<file path="src/rtl/uart_stego_path.sv">
// Steganography datapath between a UART receiver and a UART transmitter.
// Received bytes are assembled little-endian into a frame of PCM samples.
// One message bit replaces the LSB of each sample as the frame completes.
// The modified frame is then sent back out byte by byte under a busy handshake.
//
// Transmit handshake: out_ready is a one-cycle strobe, raised only while
// tx_busy is low, and out_uart_frame is valid in that cycle. The transmitter
// answers by raising tx_busy. The next byte is offered only after tx_busy has
// gone high and then low again. out_uart_frame holds its value between strobes.
module uart_stego_path #(
  parameter int BPS        = 16,
  parameter int FRAME_SIZE = 1
) (
  input  logic                       in_clk,
  input  logic                       in_rst,
  input  logic                       in_uart_ready,
  input  logic [7:0]                 in_uart_frame,
  input  logic [FRAME_SIZE-1:0]      in_message,
  input  logic                       tx_busy,
  output logic [7:0]                 out_uart_frame,
  output logic                       out_ready,
  output logic [FRAME_SIZE*BPS-1:0]  out_frame,
  output logic                       out_frame_ready,
  output logic                       out_overrun
);

  localparam int FW = FRAME_SIZE * BPS;
  localparam int N  = FW / 8;
  localparam int CW = (N > 1) ? $clog2(N) : 1;

  typedef enum logic [1:0] {
    IDLE       = 2'd0,
    SEND       = 2'd1,
    WAIT_START = 2'd2,
    WAIT_DONE  = 2'd3
  } ser_state_t;

  // Assembler / embedder state
  logic [CW-1:0] cnt;
  logic [FW-1:0] asm_buf;
  logic [FW-1:0] full_frame;
  logic [FW-1:0] stego_frame;

  // Serialiser state
  ser_state_t    state, state_n;
  logic [CW-1:0] b, b_n;
  logic [FW-1:0] tx_frame, tx_frame_n;
  logic [7:0]    tx_byte_q, tx_byte_n;
  logic [7:0]    byte_b;
  logic          fire;

  // Merge the incoming byte into the partial frame at slot cnt.
  always_comb begin
    full_frame = asm_buf;
    for (int j = 0; j < N; j++) begin
      if (cnt == CW'(j)) full_frame[8*j +: 8] = in_uart_frame;
    end
  end

  // Replace the LSB of every sample with its message bit.
  always_comb begin
    stego_frame = full_frame;
    for (int k = 0; k < FRAME_SIZE; k++) begin
      stego_frame[k*BPS] = in_message[k];
    end
  end

  // Assembler register: collect bytes and publish the embedded frame on the last one.
  always_ff @(posedge in_clk) begin
    if (in_rst) begin
      cnt             <= '0;
      asm_buf         <= '0;
      out_frame       <= '0;
      out_frame_ready <= 1'b0;
    end else begin
      out_frame_ready <= 1'b0;
      if (in_uart_ready) begin
        asm_buf <= full_frame;
        if (cnt == CW'(N-1)) begin
          cnt             <= '0;
          out_frame       <= stego_frame;
          out_frame_ready <= 1'b1;
        end else begin
          cnt <= cnt + CW'(1);
        end
      end
    end
  end

  // Select byte b of the frame being transmitted.
  always_comb begin
    byte_b = '0;
    for (int j = 0; j < N; j++) begin
      if (b == CW'(j)) byte_b = tx_frame[8*j +: 8];
    end
  end

  // Serialiser state register.
  always_ff @(posedge in_clk) begin
    if (in_rst) begin
      state     <= IDLE;
      b         <= '0;
      tx_frame  <= '0;
      tx_byte_q <= '0;
    end else begin
      state     <= state_n;
      b         <= b_n;
      tx_frame  <= tx_frame_n;
      tx_byte_q <= tx_byte_n;
    end
  end

  // Serialiser next-state logic; the send strobe fires straight out of SEND.
  always_comb begin
    state_n    = state;
    b_n        = b;
    tx_frame_n = tx_frame;
    tx_byte_n  = tx_byte_q;
    fire       = 1'b0;
    case (state)
      IDLE: begin
        if (out_frame_ready) begin
          tx_frame_n = out_frame;
          b_n        = '0;
          state_n    = SEND;
        end
      end
      SEND: begin
        if (!tx_busy) begin
          fire      = 1'b1;
          tx_byte_n = byte_b;
          state_n   = WAIT_START;
        end
      end
      WAIT_START: begin
        if (tx_busy) state_n = WAIT_DONE;
      end
      WAIT_DONE: begin
        if (!tx_busy) begin
          b_n     = b + CW'(1);
          state_n = (b == CW'(N-1)) ? IDLE : SEND;
        end
      end
      default: state_n = IDLE;
    endcase
  end

  // Outputs held at zero while reset is asserted.
  always_comb begin
    out_ready      = fire & ~in_rst;
    out_uart_frame = in_rst ? 8'h00 : (fire ? byte_b : tx_byte_q);
    out_overrun    = out_frame_ready & (state != IDLE) & ~in_rst;
  end

endmodule

</file>
<file path="config.mk">
export PLATFORM = ihp-sg13g2
export DESIGN_NAME = uart_stego_path
export DESIGN_NICKNAME = d
export VERILOG_FILES = /design/src/rtl/uart_stego_path.sv
export SDC_FILE = /design/constraint.sdc
export NUM_CORES = 1
export LEC_CHECK = 0
export ABC_AREA = 1
export BUFFER_PORTS_ARGS = -buffer_cell sg13g2_buf_2
export CORE_UTILIZATION = 35
export CTS_CLUSTER_DIAMETER = 30
export DETAILED_ROUTE_END_ITERATION = 10
export PLACE_DENSITY = 0.63
export SLEW_MARGIN = 25
export SYNTH_ARGS = -nofsm -noshare
export SYNTH_HDL_FRONTEND = slang
export SYNTH_SLANG_ARGS = --single-unit
</file>
<file path="constraint.sdc">
create_clock -name in_clk -period 2.2 [get_ports in_clk]
set_input_delay 0.11 -clock in_clk [delete_from_list [all_inputs] [get_ports in_clk]]
set_output_delay 0.11 -clock in_clk [all_outputs]
set_load 0.03 [all_outputs]
</file>
### Word level (Yosys, flattened, before mapping)

Cells that the tools add are included.
Widths: inputs -> output; s select.

| word-level totals | value |
|---|---|
| register bits | 61 |
| output and inout bits | 27 |
| word-level logic and storage cells | 53 |

| operators by class | value |
|---|---|
| add/subtract/negate cells | 2 |
| eq/ne operators | 7 |
| mux-type cells | 18 |
| bitwise operators | 7 |
| reductions and logical operators | 10 |

Operators by type and width:

| kind | count |
|---|---|
| $mux 8 | 5 |
| $mux 2 | 4 |
| $ne 2x2->1 const B | 4 |
| $pmux 2 s4 | 1 |
| $reduce_and 2->1 | 4 |
| $mux 1 | 7 |
| $eq 2x2->1 const B | 2 |
| $not 1->1 | 4 |
| $reduce_and 4->1 | 1 |
| $reduce_bool 2->1 | 2 |
| $and 1x1->1 | 3 |
| $reduce_and 3->1 | 1 |
| $add 1x1->1 const B | 2 |
| $eq 2x1->1 const B | 1 |
| $logic_not 2->1 | 1 |
| $pmux 1 s2 | 1 |
| $reduce_or 2->1 | 1 |

### Logic depth before layout (Yosys ltp)

Gate-level depths: netlist of run 1.

| depth | value |
|---|---|
| word-level depth | 4 |
| gate-level depth with buffers | 6 |
| mapped depth without buffers | 6 |

### Worst setup path after synthesis of run 1

No wires, ideal clock.

| path | value |
|---|---|
| path type | flip-flop to output port |
| from | register state[0] |
| to | output out_uart_frame[0] |
| arrival time | 0.754 ns |
| data required time | 2.090 ns |
| slack | 1.336 ns |
| stages on the path, launching flop included | 5 |
| buffers on the path | 0 |
| path through | dfrbpq_1 nand2_2 nor2_2 o21ai_1 nor2_1 |

| between the ends | value |
|---|---|
| longest elaborated chain between the ends | 4 |

RTL lines:

| what | line | source |
|---|---|---|
| start, declared | 45 | `ser_state_t state, state_n;` |
| start signal, assigned | 106 | `state <= state_n;` |
| $eq 2x1->1 | 120 | `case (state)` |
| $mux 1 | 120 |  |
| $mux 8 (2 in a row) | 151 | `out_uart_frame = in_rst ? 8'h00 : (fire ? byte_b : tx_byte_q);` |
| end, declared | 20 | `output logic [7:0] out_uart_frame,` |

No other way between the ends.

### Worst setup path in the final report of run 1

| path | value |
|---|---|
| from | register b |
| to | output out_uart_frame[6] |

| between the ends | value |
|---|---|
| longest elaborated chain between the ends | 3 |

RTL lines:

| what | line | source |
|---|---|---|
| start, declared | 46 | `logic [CW-1:0] b, b_n;` |
| start signal, assigned | 107 | `b <= b_n;` |
| $mux 8 | 94 | `if (b == CW'(j)) byte_b = tx_frame[8*j +: 8];` |
| $mux 8 (2 in a row) | 151 |  |

No other way between the ends.

==> summary.md, run 1 <==
| Metric | Value |
|---|---|
| Placed insts | 364 |
| Post-synth top area cell | dfrbpq_1 |
| Max-fanout violation count | 0 |
| Tcrit/Tclk final | 0.589 |
| Drt drc | 0 |
| Syn Area/Cell | 16.7 um^2 |
| Post-synth top area share | 0.570 |
| TAP cells | 0 |
| RSZ-0062 raised after global routing | no |
| Total gr overflow | 0 |
| Multi-input gate area | 0.00151 mm^2 |
| First-pass GRT wire length | 11000 um |
| Yosys warnings | 1 |
| Startpoint types | register |
| Layout Nets | 388 |
| Number of synthesized register bits | 52 |
| Total CTS buffers | 9 |
| Post-CTS setup buffers | 0 |
| DRT iter0 DRCs | 78 |
| Core area | 0.0123 mm^2 |
| Critical Path AT | 1.19 ns |
| Status | finished clean |
| Top Ports | 40 |
| Ys flop type | dfrbpq_1 |
| Routed wire length | 6630 um |
| Power per cell area | 342 mW/mm^2 |
| Fill count | 781 |
| Clock transition at path regs | 0.05 ns |
| Gate Count Post-Synth | 268 |
| Initial core utilization | 0.363 |
| Worst Max-Slew Pin Slew | 0.214 ns |
| Share of post-route cells with drive strength above 1 | 0.249 |
| Placed inst area | 0.00515 mm^2 |
| # H-tree levels | 3 |
| Layout Skew | 0.00347 ns |
| Fmax | 772 MHz |
| Die width | 148 um |
| Die H | 148 um |
| Via density per instance | 4.82 |
| CTS root buf | buf_4 |
| Fin. Hold Viols | 0 |
| Most common cell in the netlist | dfrbpq_1 |
| Routed wire per std cell | 17.6 um |
| HPWL after detailed placement | 5280 um |
| Die ar. | 0.0219 mm^2 |
| Register area | 0.00255 mm^2 |
| Drt first pass iters | 4 |
| Slew Limit Fails | 0 |
| Post-CTS Hold Buffers | 0 |
| CTS tree | built |
| Setup ws final | 0.904 ns |
| Pre-CTS WS | 1.04 ns |
| Initial antenna violation count | 0 |
| Num rows | 29 |
| Finish-stage setup viols | 0 |
| Pin count of the biggest net entering global routing | 9 |
| Gr usage total | 0.0450 |
| Final Cell Area | 0.00530 mm^2 |
| Critical setup path kind | register to output pin |
| Critical Path RT | 2.09 ns |
| Slew margin rel. | 0.915 |
| Peak supply drop | 2.58 mV |
| Sequential element share of the synthesized area | 0.570 |
| CP Max Fanout | 8 |
| Synth top area cells | dfrbpq_1 57%, o21ai_1 7.9%, nor2_2 6.8% |
| CP Capture Type | output pin |
| Yosys cell types | 21 |
| Vias | 1818 |
| Setup TNS | 0 ns |
| GP Congestion | 0.507 |
| Worst-Skew Late Latency | 0.23 ns |
| Clock Path Buffers | 2 |
| Post_cts resized | 0 |
| Non-filler instance count after layout | 377 |
| Vias in the first global route | 1999 |
| Layout Utilization | 0.431 |
| # diodes | 0 |
| Post-route antenna net violation count | 0 |
| Final worst path period need | 1.30 ns |
| Clock sink count | 52 |
| Port Buffer Count | 39 |
| Max-capacitance violation count | 0 |
| Layout Area Growth over Synthesis | 18.7% |
| Pleak | 0.455 uW |
| Synth cell count leaders | 52 x dfrbpq_1, 39 x o21ai_1, 35 x inv_1, 35 x nor2_1, 29 x nand2_1 |
| Worst Hold Class | input pin to register |
| Post-Syn Area | 0.00447 mm^2 |
## power breakdown
group / switching [uW] / internal [uW] / total [uW]
registers: 15.9 / 1320 / 1340
clock network: 201 / 156 / 357
logic: 78.5 / 38.3 / 117
total: 295 / 1520 / 1810
## critical path, stage by stage, from the launching register on
cell and delay [ns]:
dfrbpq_1 0.22, buf_1 0.15, buf_1 0.18, nand2_1 0.08, o21ai_1 0.05, nor2_1 0.07
nor2_1 0.08, buf_2 0.13
## stage by stage
step                      power (uW)  hold slack (ns)
after floorplan                 1440            0.209
after global placement          1470            0.276
after detailed placement        1480            0.278
after CTS                       1830           0.0267
after global routing            1880           0.0181
final                           1810           0.0382
## kinds of logic (layout without fill, tap and decap cells)
kind of cell / after synthesis / after routing / synth area share
AO/OA/AOI/OAI: 49 / 49 / 0.0996
buffers and inverters: 50 / 108 / 0.0898
flip-flops: 52 / 52 / 0.570
other: 1 / 52 / 0.00163
AND/OR/NAND/NOR: 116 / 116 / 0.239
## path summary, 6_finish.rpt
| check | from | endpoint | slack (ns) | cells past startpoint |
|---|---|---|---|---|
| min | in_uart_frame[0] | out_frame[8] | 0.04 | 3 |
| min reg2reg | asm_buf[6] | asm_buf[6] | 0.29 | 2 |
| max | b | out_uart_frame[6] | 0.90 | 7 |
| max reg2reg | state[1] | tx_frame[4] | 1.01 | 7 |
## flip-flops by register name, summed over array words and instances (netlist names)
signal           cells
state                2
out_frame           16
out_frame_ready      1
tx_frame            16
b                    1
tx_byte_q            8
cnt                  1
asm_buf              7
## layout by cell type, fill, tap and decap left out
cell      netlist  routed
inv_1          35      39
tiehi           1      52
a21oi_1        10      10
nor2_2         28      28
buf_2           3      39
nand2_1        29      29
nor2b_1         1       1
inv_2           2       2
nor3_2         10      10
buf_1           3      16
nand3_1         3       3
o21ai_1        39      39
inv_4           2       2
inv_8           1       1
nand2_2         3       3
nor2_1         35      35
nor3_1          7       7
buf_4           1       9
dfrbpq_1       52      52
## cell type report
cell class | instances | share of cell area
tie cells | 52 | 0.0712
inverters | 40 | 0.0462
clock buffers | 9 | 0.0246
repair buffers | 55 | 0.0886
multi-input cells | 165 | 0.285
clock inverters | 4 | 0.00411
flip-flops and latches | 52 | 0.480
## routing by layer
metal / vias to the layer above / track usage / wire length, um / share of wire
Metal1: 1044 / - / - / -
Metal2: 772 / 0.106 / 3340 / 0.50
Metal3: 2 / 0.0769 / 3260 / 0.49
Metal4: 0 / 0 / 36 / 0.0054
Metal5: - / 0 / 0 / 0
(Power assumes the default switching activity.)
==> run 2: changes to the inputs <==
==> constraint.sdc (replaced) <==
create_clock -name in_clk -period 1.2 [get_ports in_clk]
set_input_delay 0.06 -clock in_clk [delete_from_list [all_inputs] [get_ports in_clk]]
set_output_delay 0.06 -clock in_clk [all_outputs]
set_load 0.03 [all_outputs]
==> summary.md, run 2 (same netlist as run 1, synthesis figures left out) <==
| Metric | Value |
|---|---|
| Layout Nets | 397 (+2.3%) |
| Critical Path AT | 1.02 ns (-0.17 ns) |
| HPWL after detailed placement | 5530 um (+4.9%) |
| Total CTS buffers | 9 (unchanged) |
| Post-route antenna net violation count | 0 (unchanged) |
| Most frequent cells in the layout | 52 x tiehi, 51 x dfrbpq_1, 43 x buf_2 |
| Critical setup path kind | register to output pin |
| Clock Path Buffers | 2 (unchanged) |
| Drt first pass iters | 4 (unchanged) |
| Port Buffer Count | 39 (unchanged) |
| Core area | 0.0123 mm^2 (unchanged) |
| Clock sink count | 52 (unchanged) |
| Fmax | 928 MHz |
| # diodes | 0 (unchanged) |
| Status | finished clean |
| RSZ-0062 raised after global routing | yes |
| Slew margin rel. | 0.912 (-0.00250) |
| TAP cells | 0 (unchanged) |
| Die width | 148 um (unchanged) |
| Worst Hold Class | input pin to register |
| Finish-stage setup viols | 0 (unchanged) |
| Total gr overflow | 0 (unchanged) |
| Die H | 148 um (unchanged) |
| Startpoint types | register |
| Vias | 1834 (+0.88%) |
| Share of post-route cells with drive strength above 1 | 0.272 (+0.0227) |
| Die ar. | 0.0219 mm^2 (unchanged) |
| Clock transition at path regs | 0.05 ns (about the same) |
| Max-fanout violation count | 0 (unchanged) |
| # H-tree levels | 3 (unchanged) |
| Vias in the first global route | 2023 (+1.2%) |
| Initial antenna violation count | 0 (unchanged) |
| Max-capacitance violation count | 0 (unchanged) |
| Routed wire per std cell | 18.2 um (+3.8%) |
| Initial core utilization | 0.363 (unchanged) |
| Gr usage total | 0.0474 (+0.00239) |
| Pleak | 0.446 uW (-2.0%) |
| Post-CTS setup buffers | 0 (unchanged) |
| Num rows | 29 (unchanged) |
| Final worst path period need | 1.08 ns |
| Reg2Reg Depth | 5 (-2) |
| Final Cell Area | 0.00549 mm^2 (+3.5%) |
| Peak supply drop | 11.2 mV (+330%) |
| CTS root buf | buf_4 |
| Layout Area Growth over Synthesis | 22.9% |
| GP Congestion | 0.506 (-0.12%) |
| Layout Skew | 0.00463 ns (+0.00116 ns) |
| Routed wire length | 7040 um (+6.2%) |
| Hold depth | 3 (unchanged) |
| Pin count of the biggest net entering global routing | 9 (unchanged) |
| Slew Limit Fails | 0 (unchanged) |
| Tcrit/Tclk final | 0.898 |
| Top Ports | 40 (unchanged) |
| Power per cell area | 611 mW/mm^2 (+78%) |
| Worst-Skew Late Latency | 0.23 ns (about the same) |
| Critical Path RT | 1.14 ns (-0.95 ns) |
| Layout Utilization | 0.446 (+0.0150) |
| CTS tree | built |
| Via density per instance | 4.75 (-1.5%) |
| Setup TNS | 0 ns (unchanged) |
| First-pass GRT wire length | 11600 um (+5.8%) |
| Fin. Hold Viols | 0 (unchanged) |
| CP Max Fanout | 8 (unchanged) |
| DRT iter0 DRCs | 71 (-9.0%) |
| CP Capture Type | output pin |
| Worst Max-Slew Pin Slew | 0.221 ns (+0.00628 ns) |
| Most common cell after layout, fill and taps aside | tiehi |
| Design Power | 3350 uW (+85%) |
| Biggest regs | out_frame (16), tx_frame (16), tx_byte_q (8) |
| Drt drc | 0 (unchanged) |
| Placed inst area | 0.00516 mm^2 (+0.21%) |
==> run 2: report_power, final <==
group / internal (uW) / total, uW / switching [uW]
Clock: 287 / 655 / 368
Combinational: 87.8 / 238 / 151
Sequential: 2430 / 2460 / 29.1
Total: 2800 / 3350 / 547
==> run 2: per-stage QoR <==
step                      instances  setup WS (ns)  hold WS [ns]
after floorplan                 319          0.368         0.159
after global placement          365          0.245         0.227
after detailed placement        365          0.192         0.232
after CTS                       386         0.0172       0.00235
after global routing            386        0.00193       0.00392
final                           386          0.122       0.00991
==> run 2: final timing paths <==
check	startpoint	endpoint	slack, ns
max	state[0]	out_uart_frame[0]	0.12
max reg2reg	state[1]	tx_frame[4]	0.20
min reg2reg	asm_buf[1]	out_frame[1]	0.29
min	in_uart_frame[4]	out_frame[12]	0.01
==> run 2: final cells by class <==
type                            count  area (um^2)
Clock buffer                        9          131
Clock inverter                      4         21.8
Fill cell                         773         6830
Inverter                           40          245
Multi-Input combinational cell    165         1520
Sequential cell                    52         2550
Tie cell                           52          377
Timing Repair Buffer               64          639
==> run 2: repair_timing <==
| item | 4_1_cts | 5_1_grt |
|---|---|---|
| gates resized for setup | 1 | 11 |
| pin swaps | 0 | 1 |
| hold buffers | 8 | 0 |
| endpoints found under the setup margin | 8 | 8 |
| cloned | 0 | 0 |
| endpoints found under the hold margin | 11 | 0 |
==> run 2: per-layer routing <==
layer	routed length, um	up-vias	GRT usage	part of all wire
Metal5	0	-	0	0
Metal4	24	0	0	0.0034
Metal3	3240	4	0.0789	0.46
Metal2	3780	768	0.115	0.54
Metal1	-	1062	-	-
==> run 2: critical path: stages, from the launching register on <==
cell,delay (ns)
dfrbpq_2,0.21
nand2_2,0.07
nor2_2,0.11
buf_8,0.11
o21ai_1,0.07
nor2_1,0.08
buf_2,0.13
==> run 3: changes to the inputs <==
--- a/config.mk
+++ b/config.mk
@@ -7,6 +7,7 @@
 export LEC_CHECK = 0
 export ABC_AREA = 1
 export BUFFER_PORTS_ARGS = -buffer_cell sg13g2_buf_2
+export CORE_MARGIN = 17
 export CORE_UTILIZATION = 35
 export CTS_CLUSTER_DIAMETER = 30
 export DETAILED_ROUTE_END_ITERATION = 10
==> summary.md, run 3 (same netlist as run 1, synthesis figures left out) <==
| Metric | Value |
|---|---|
| Status | finished clean |
| Fill count | 759 (-1.8%) |
| Fmax | 920 MHz (-0.87%) |
| Finish-stage setup viols | 0 (unchanged) |
| Critical Path AT | 1.03 ns (about the same) |
| CP Max Fanout | 8 (unchanged) |
| Peak supply drop | 3.94 mV (-65%) |
| Clock sink count | 52 (unchanged) |
| Worst path depth | 7 (+1) |
| Die width | 147 um (-0.68%) |
| CP Capture Type | output pin |
| Share of post-route cells with drive strength above 1 | 0.272 (about the same) |
| Initial core utilization | 0.363 (unchanged) |
| Pin count of the biggest net entering global routing | 9 (unchanged) |
| Port Buffer Count | 39 (unchanged) |
| Tcrit/Tclk final | 0.906 (+0.00787) |
| Die ar. | 0.0216 mm^2 (-1.3%) |
| HPWL after detailed placement | 5540 um (+0.11%) |
| Pre-CTS WS | 0.236 ns (+0.0432 ns) |
| Startpoint types | input pin |
| Pint | 2810 uW (+0.16%) |
| Clock Path Buffers | 2 (unchanged) |
| Most common cell after layout, fill and taps aside | tiehi |
| Critical setup path kind | input pin to output pin |
| Via density per instance | 4.80 (+1.0%) |
| CP Cell Sequence | dlygate4sd3_1 -> buf_2 -> inv_2 -> buf_4 -> o21ai_1 -> nor2_1 -> buf_2 |
| Gr usage total | 0.0473 (-0.0000819) |
| Combinational Power Share | 0.072 (about the same) |
| Reg2Reg Depth | 6 (+1) |
| Crit-path max cell delay | 0.36 ns (+0.15 ns) |
| Most frequent cells in the layout | 52 x tiehi, 51 x dfrbpq_1, 43 x buf_2 |
| Register area | 0.00255 mm^2 (unchanged) |
| Worst-Skew Late Latency | 0.24 ns (about the same) |
| Multi-input gate area | 0.00152 mm^2 (unchanged) |
| CTS tree | built |
| Final worst path period need | 1.09 ns (+0.00944 ns) |
| Total gr overflow | 0 (unchanged) |
| # diodes | 0 (unchanged) |
| Routed wire per std cell | 18.2 um (-0.32%) |
| Layout Area Growth over Synthesis | 24.1% |
| Max-capacitance violation count | 0 (unchanged) |
| Top Ports | 40 (unchanged) |
| DRT iter0 DRCs | 83 (+17%) |
| Placed insts | 366 (+0.27%) |
| Critical path's slowest cell | dlygate4sd3_1 |
| Pleak | 0.446 uW (about the same) |
| Layout Nets | 401 (+1.0%) |
| Psw | 568 uW (+3.8%) |
| Worst Max-Slew Pin Slew | 0.221 ns (+0.000756 ns) |
| TAP cells | 0 (unchanged) |
| Worst Hold Class | input pin to register |
| RSZ-0062 raised after global routing | no |
| CTS root buf | buf_4 |
| # H-tree levels | 3 (unchanged) |
| Clock Power Share | 0.200 (+0.005) |
| Layout Skew | 0.00543 ns (+0.000804 ns) |
| Non-filler instance count after layout | 390 (+1.0%) |
| Max-fanout violation count | 0 (unchanged) |
| Slew margin rel. | 0.912 (about the same) |
| Num rows | 29 (unchanged) |
| Drt first pass iters | 4 (unchanged) |
| Setup TNS | 0 ns (unchanged) |
| CP delay by family, top | buffers and inverters |
| Vias in the first global route | 2047 (+1.2%) |
| Die H | 147 um (-0.68%) |
| Drt drc | 0 (unchanged) |
| Sw Ratio | 0.168 (+0.00489) |
| Total CTS buffers | 9 (unchanged) |
| Fin. Hold Viols | 0 (unchanged) |
| Core area | 0.0123 mm^2 (unchanged) |
| Setup ws final | 0.113 ns (-0.00944 ns) |
| Buf/Inv on CP | 5 (+3) |
| Critical Path RT | 1.14 ns (about the same) |
| Power per cell area | 609 mW/mm^2 (-0.24%) |
| Reg power frac | 0.728 (-0.005) |
| GP Congestion | 0.506 (about the same) |
| Slew Limit Fails | 0 (unchanged) |
| Post-route antenna net violation count | 0 (unchanged) |
| Routed wire length | 7090 um (+0.71%) |
| Hold depth | 3 (unchanged) |
| Initial antenna violation count | 0 (unchanged) |
| First-pass GRT wire length | 11400 um (-1.7%) |
| Clock transition at path regs | 0.05 ns (about the same) |
| Cell occurring most often along the worst timing path | buf_2 |
| Biggest regs | out_frame (16), tx_frame (16), tx_byte_q (8) |
| Vias | 1872 (+2.1%) |
-- run 3: changes by cell type in the layout (fill, tap and decap cells not counted), sizes merged --
cell         change
buf              +2
dlygate4sd3      +2
-- run 3: path summary, 6_finish.rpt --
check | slack [ns] | end | startpoint
hold / removal | 0.03 | cnt | in_uart_ready
setup / recovery | 0.11 | out_uart_frame[7] | in_rst
hold reg to reg | 0.29 | asm_buf[4] | asm_buf[4]
setup reg to reg | 0.17 | tx_frame[4] | state[0]
-- run 3: stage by stage --
step	power, uW	utilization	area (um^2)	hold WS [ns]
after floorplan	2640	-	4840	0.159
after global placement	2710	0.420	5170	0.229
after detailed placement	2710	0.420	5170	0.234
after CTS	3400	0.445	5480	0.0203
after global routing	3490	0.450	5540	0.0146
final	3370	0.450	5540	0.0326
-- run 3: metal layers --
layer	global-route usage	up-vias	share of wire	routed length, um
Metal1	-	1070	-	-
Metal5	0	-	0	0
Metal2	0.109	780	0.51	3580
Metal4	0	0	0.016	112
Metal3	0.0830	22	0.48	3400
-- run 3: layout make-up --
class                   instances  area share
flip-flops and latches         52       0.460
clock inverters                 4     0.00393
inverters                      40      0.0442
multi-input cells             165       0.275
clock buffers                   9      0.0236
tie cells                      52      0.0681
repair buffers                 68       0.125
-- run 3: what timing repair did --
item	4_1_cts	5_1_grt
setup endpoints to repair	8	8
endpoints found under the hold margin	14	0
hold buffers	10	0
setup buffers	0	1
pin swaps	0	2
gates resized for setup	1	13
-- run 3: worst reg2reg max path: stages, from the launching register on --
cell and delay [ns]:
dfrbpq_2 0.20, buf_1 0.09, nor2_2 0.09, nand2_2 0.17
buf_1 0.21, nor2_1 0.10, nor3_1 0.05
-- run 3: power groups by stage --
stage	Sequential [uW]	Combinational (uW)	Clock, uW
floorplan	2500	145	0
detailed placement	2490	219	0
finish	2460	243	676
CTS	2460	239	709
global route	2460	273	760
global placement	2490	215	0
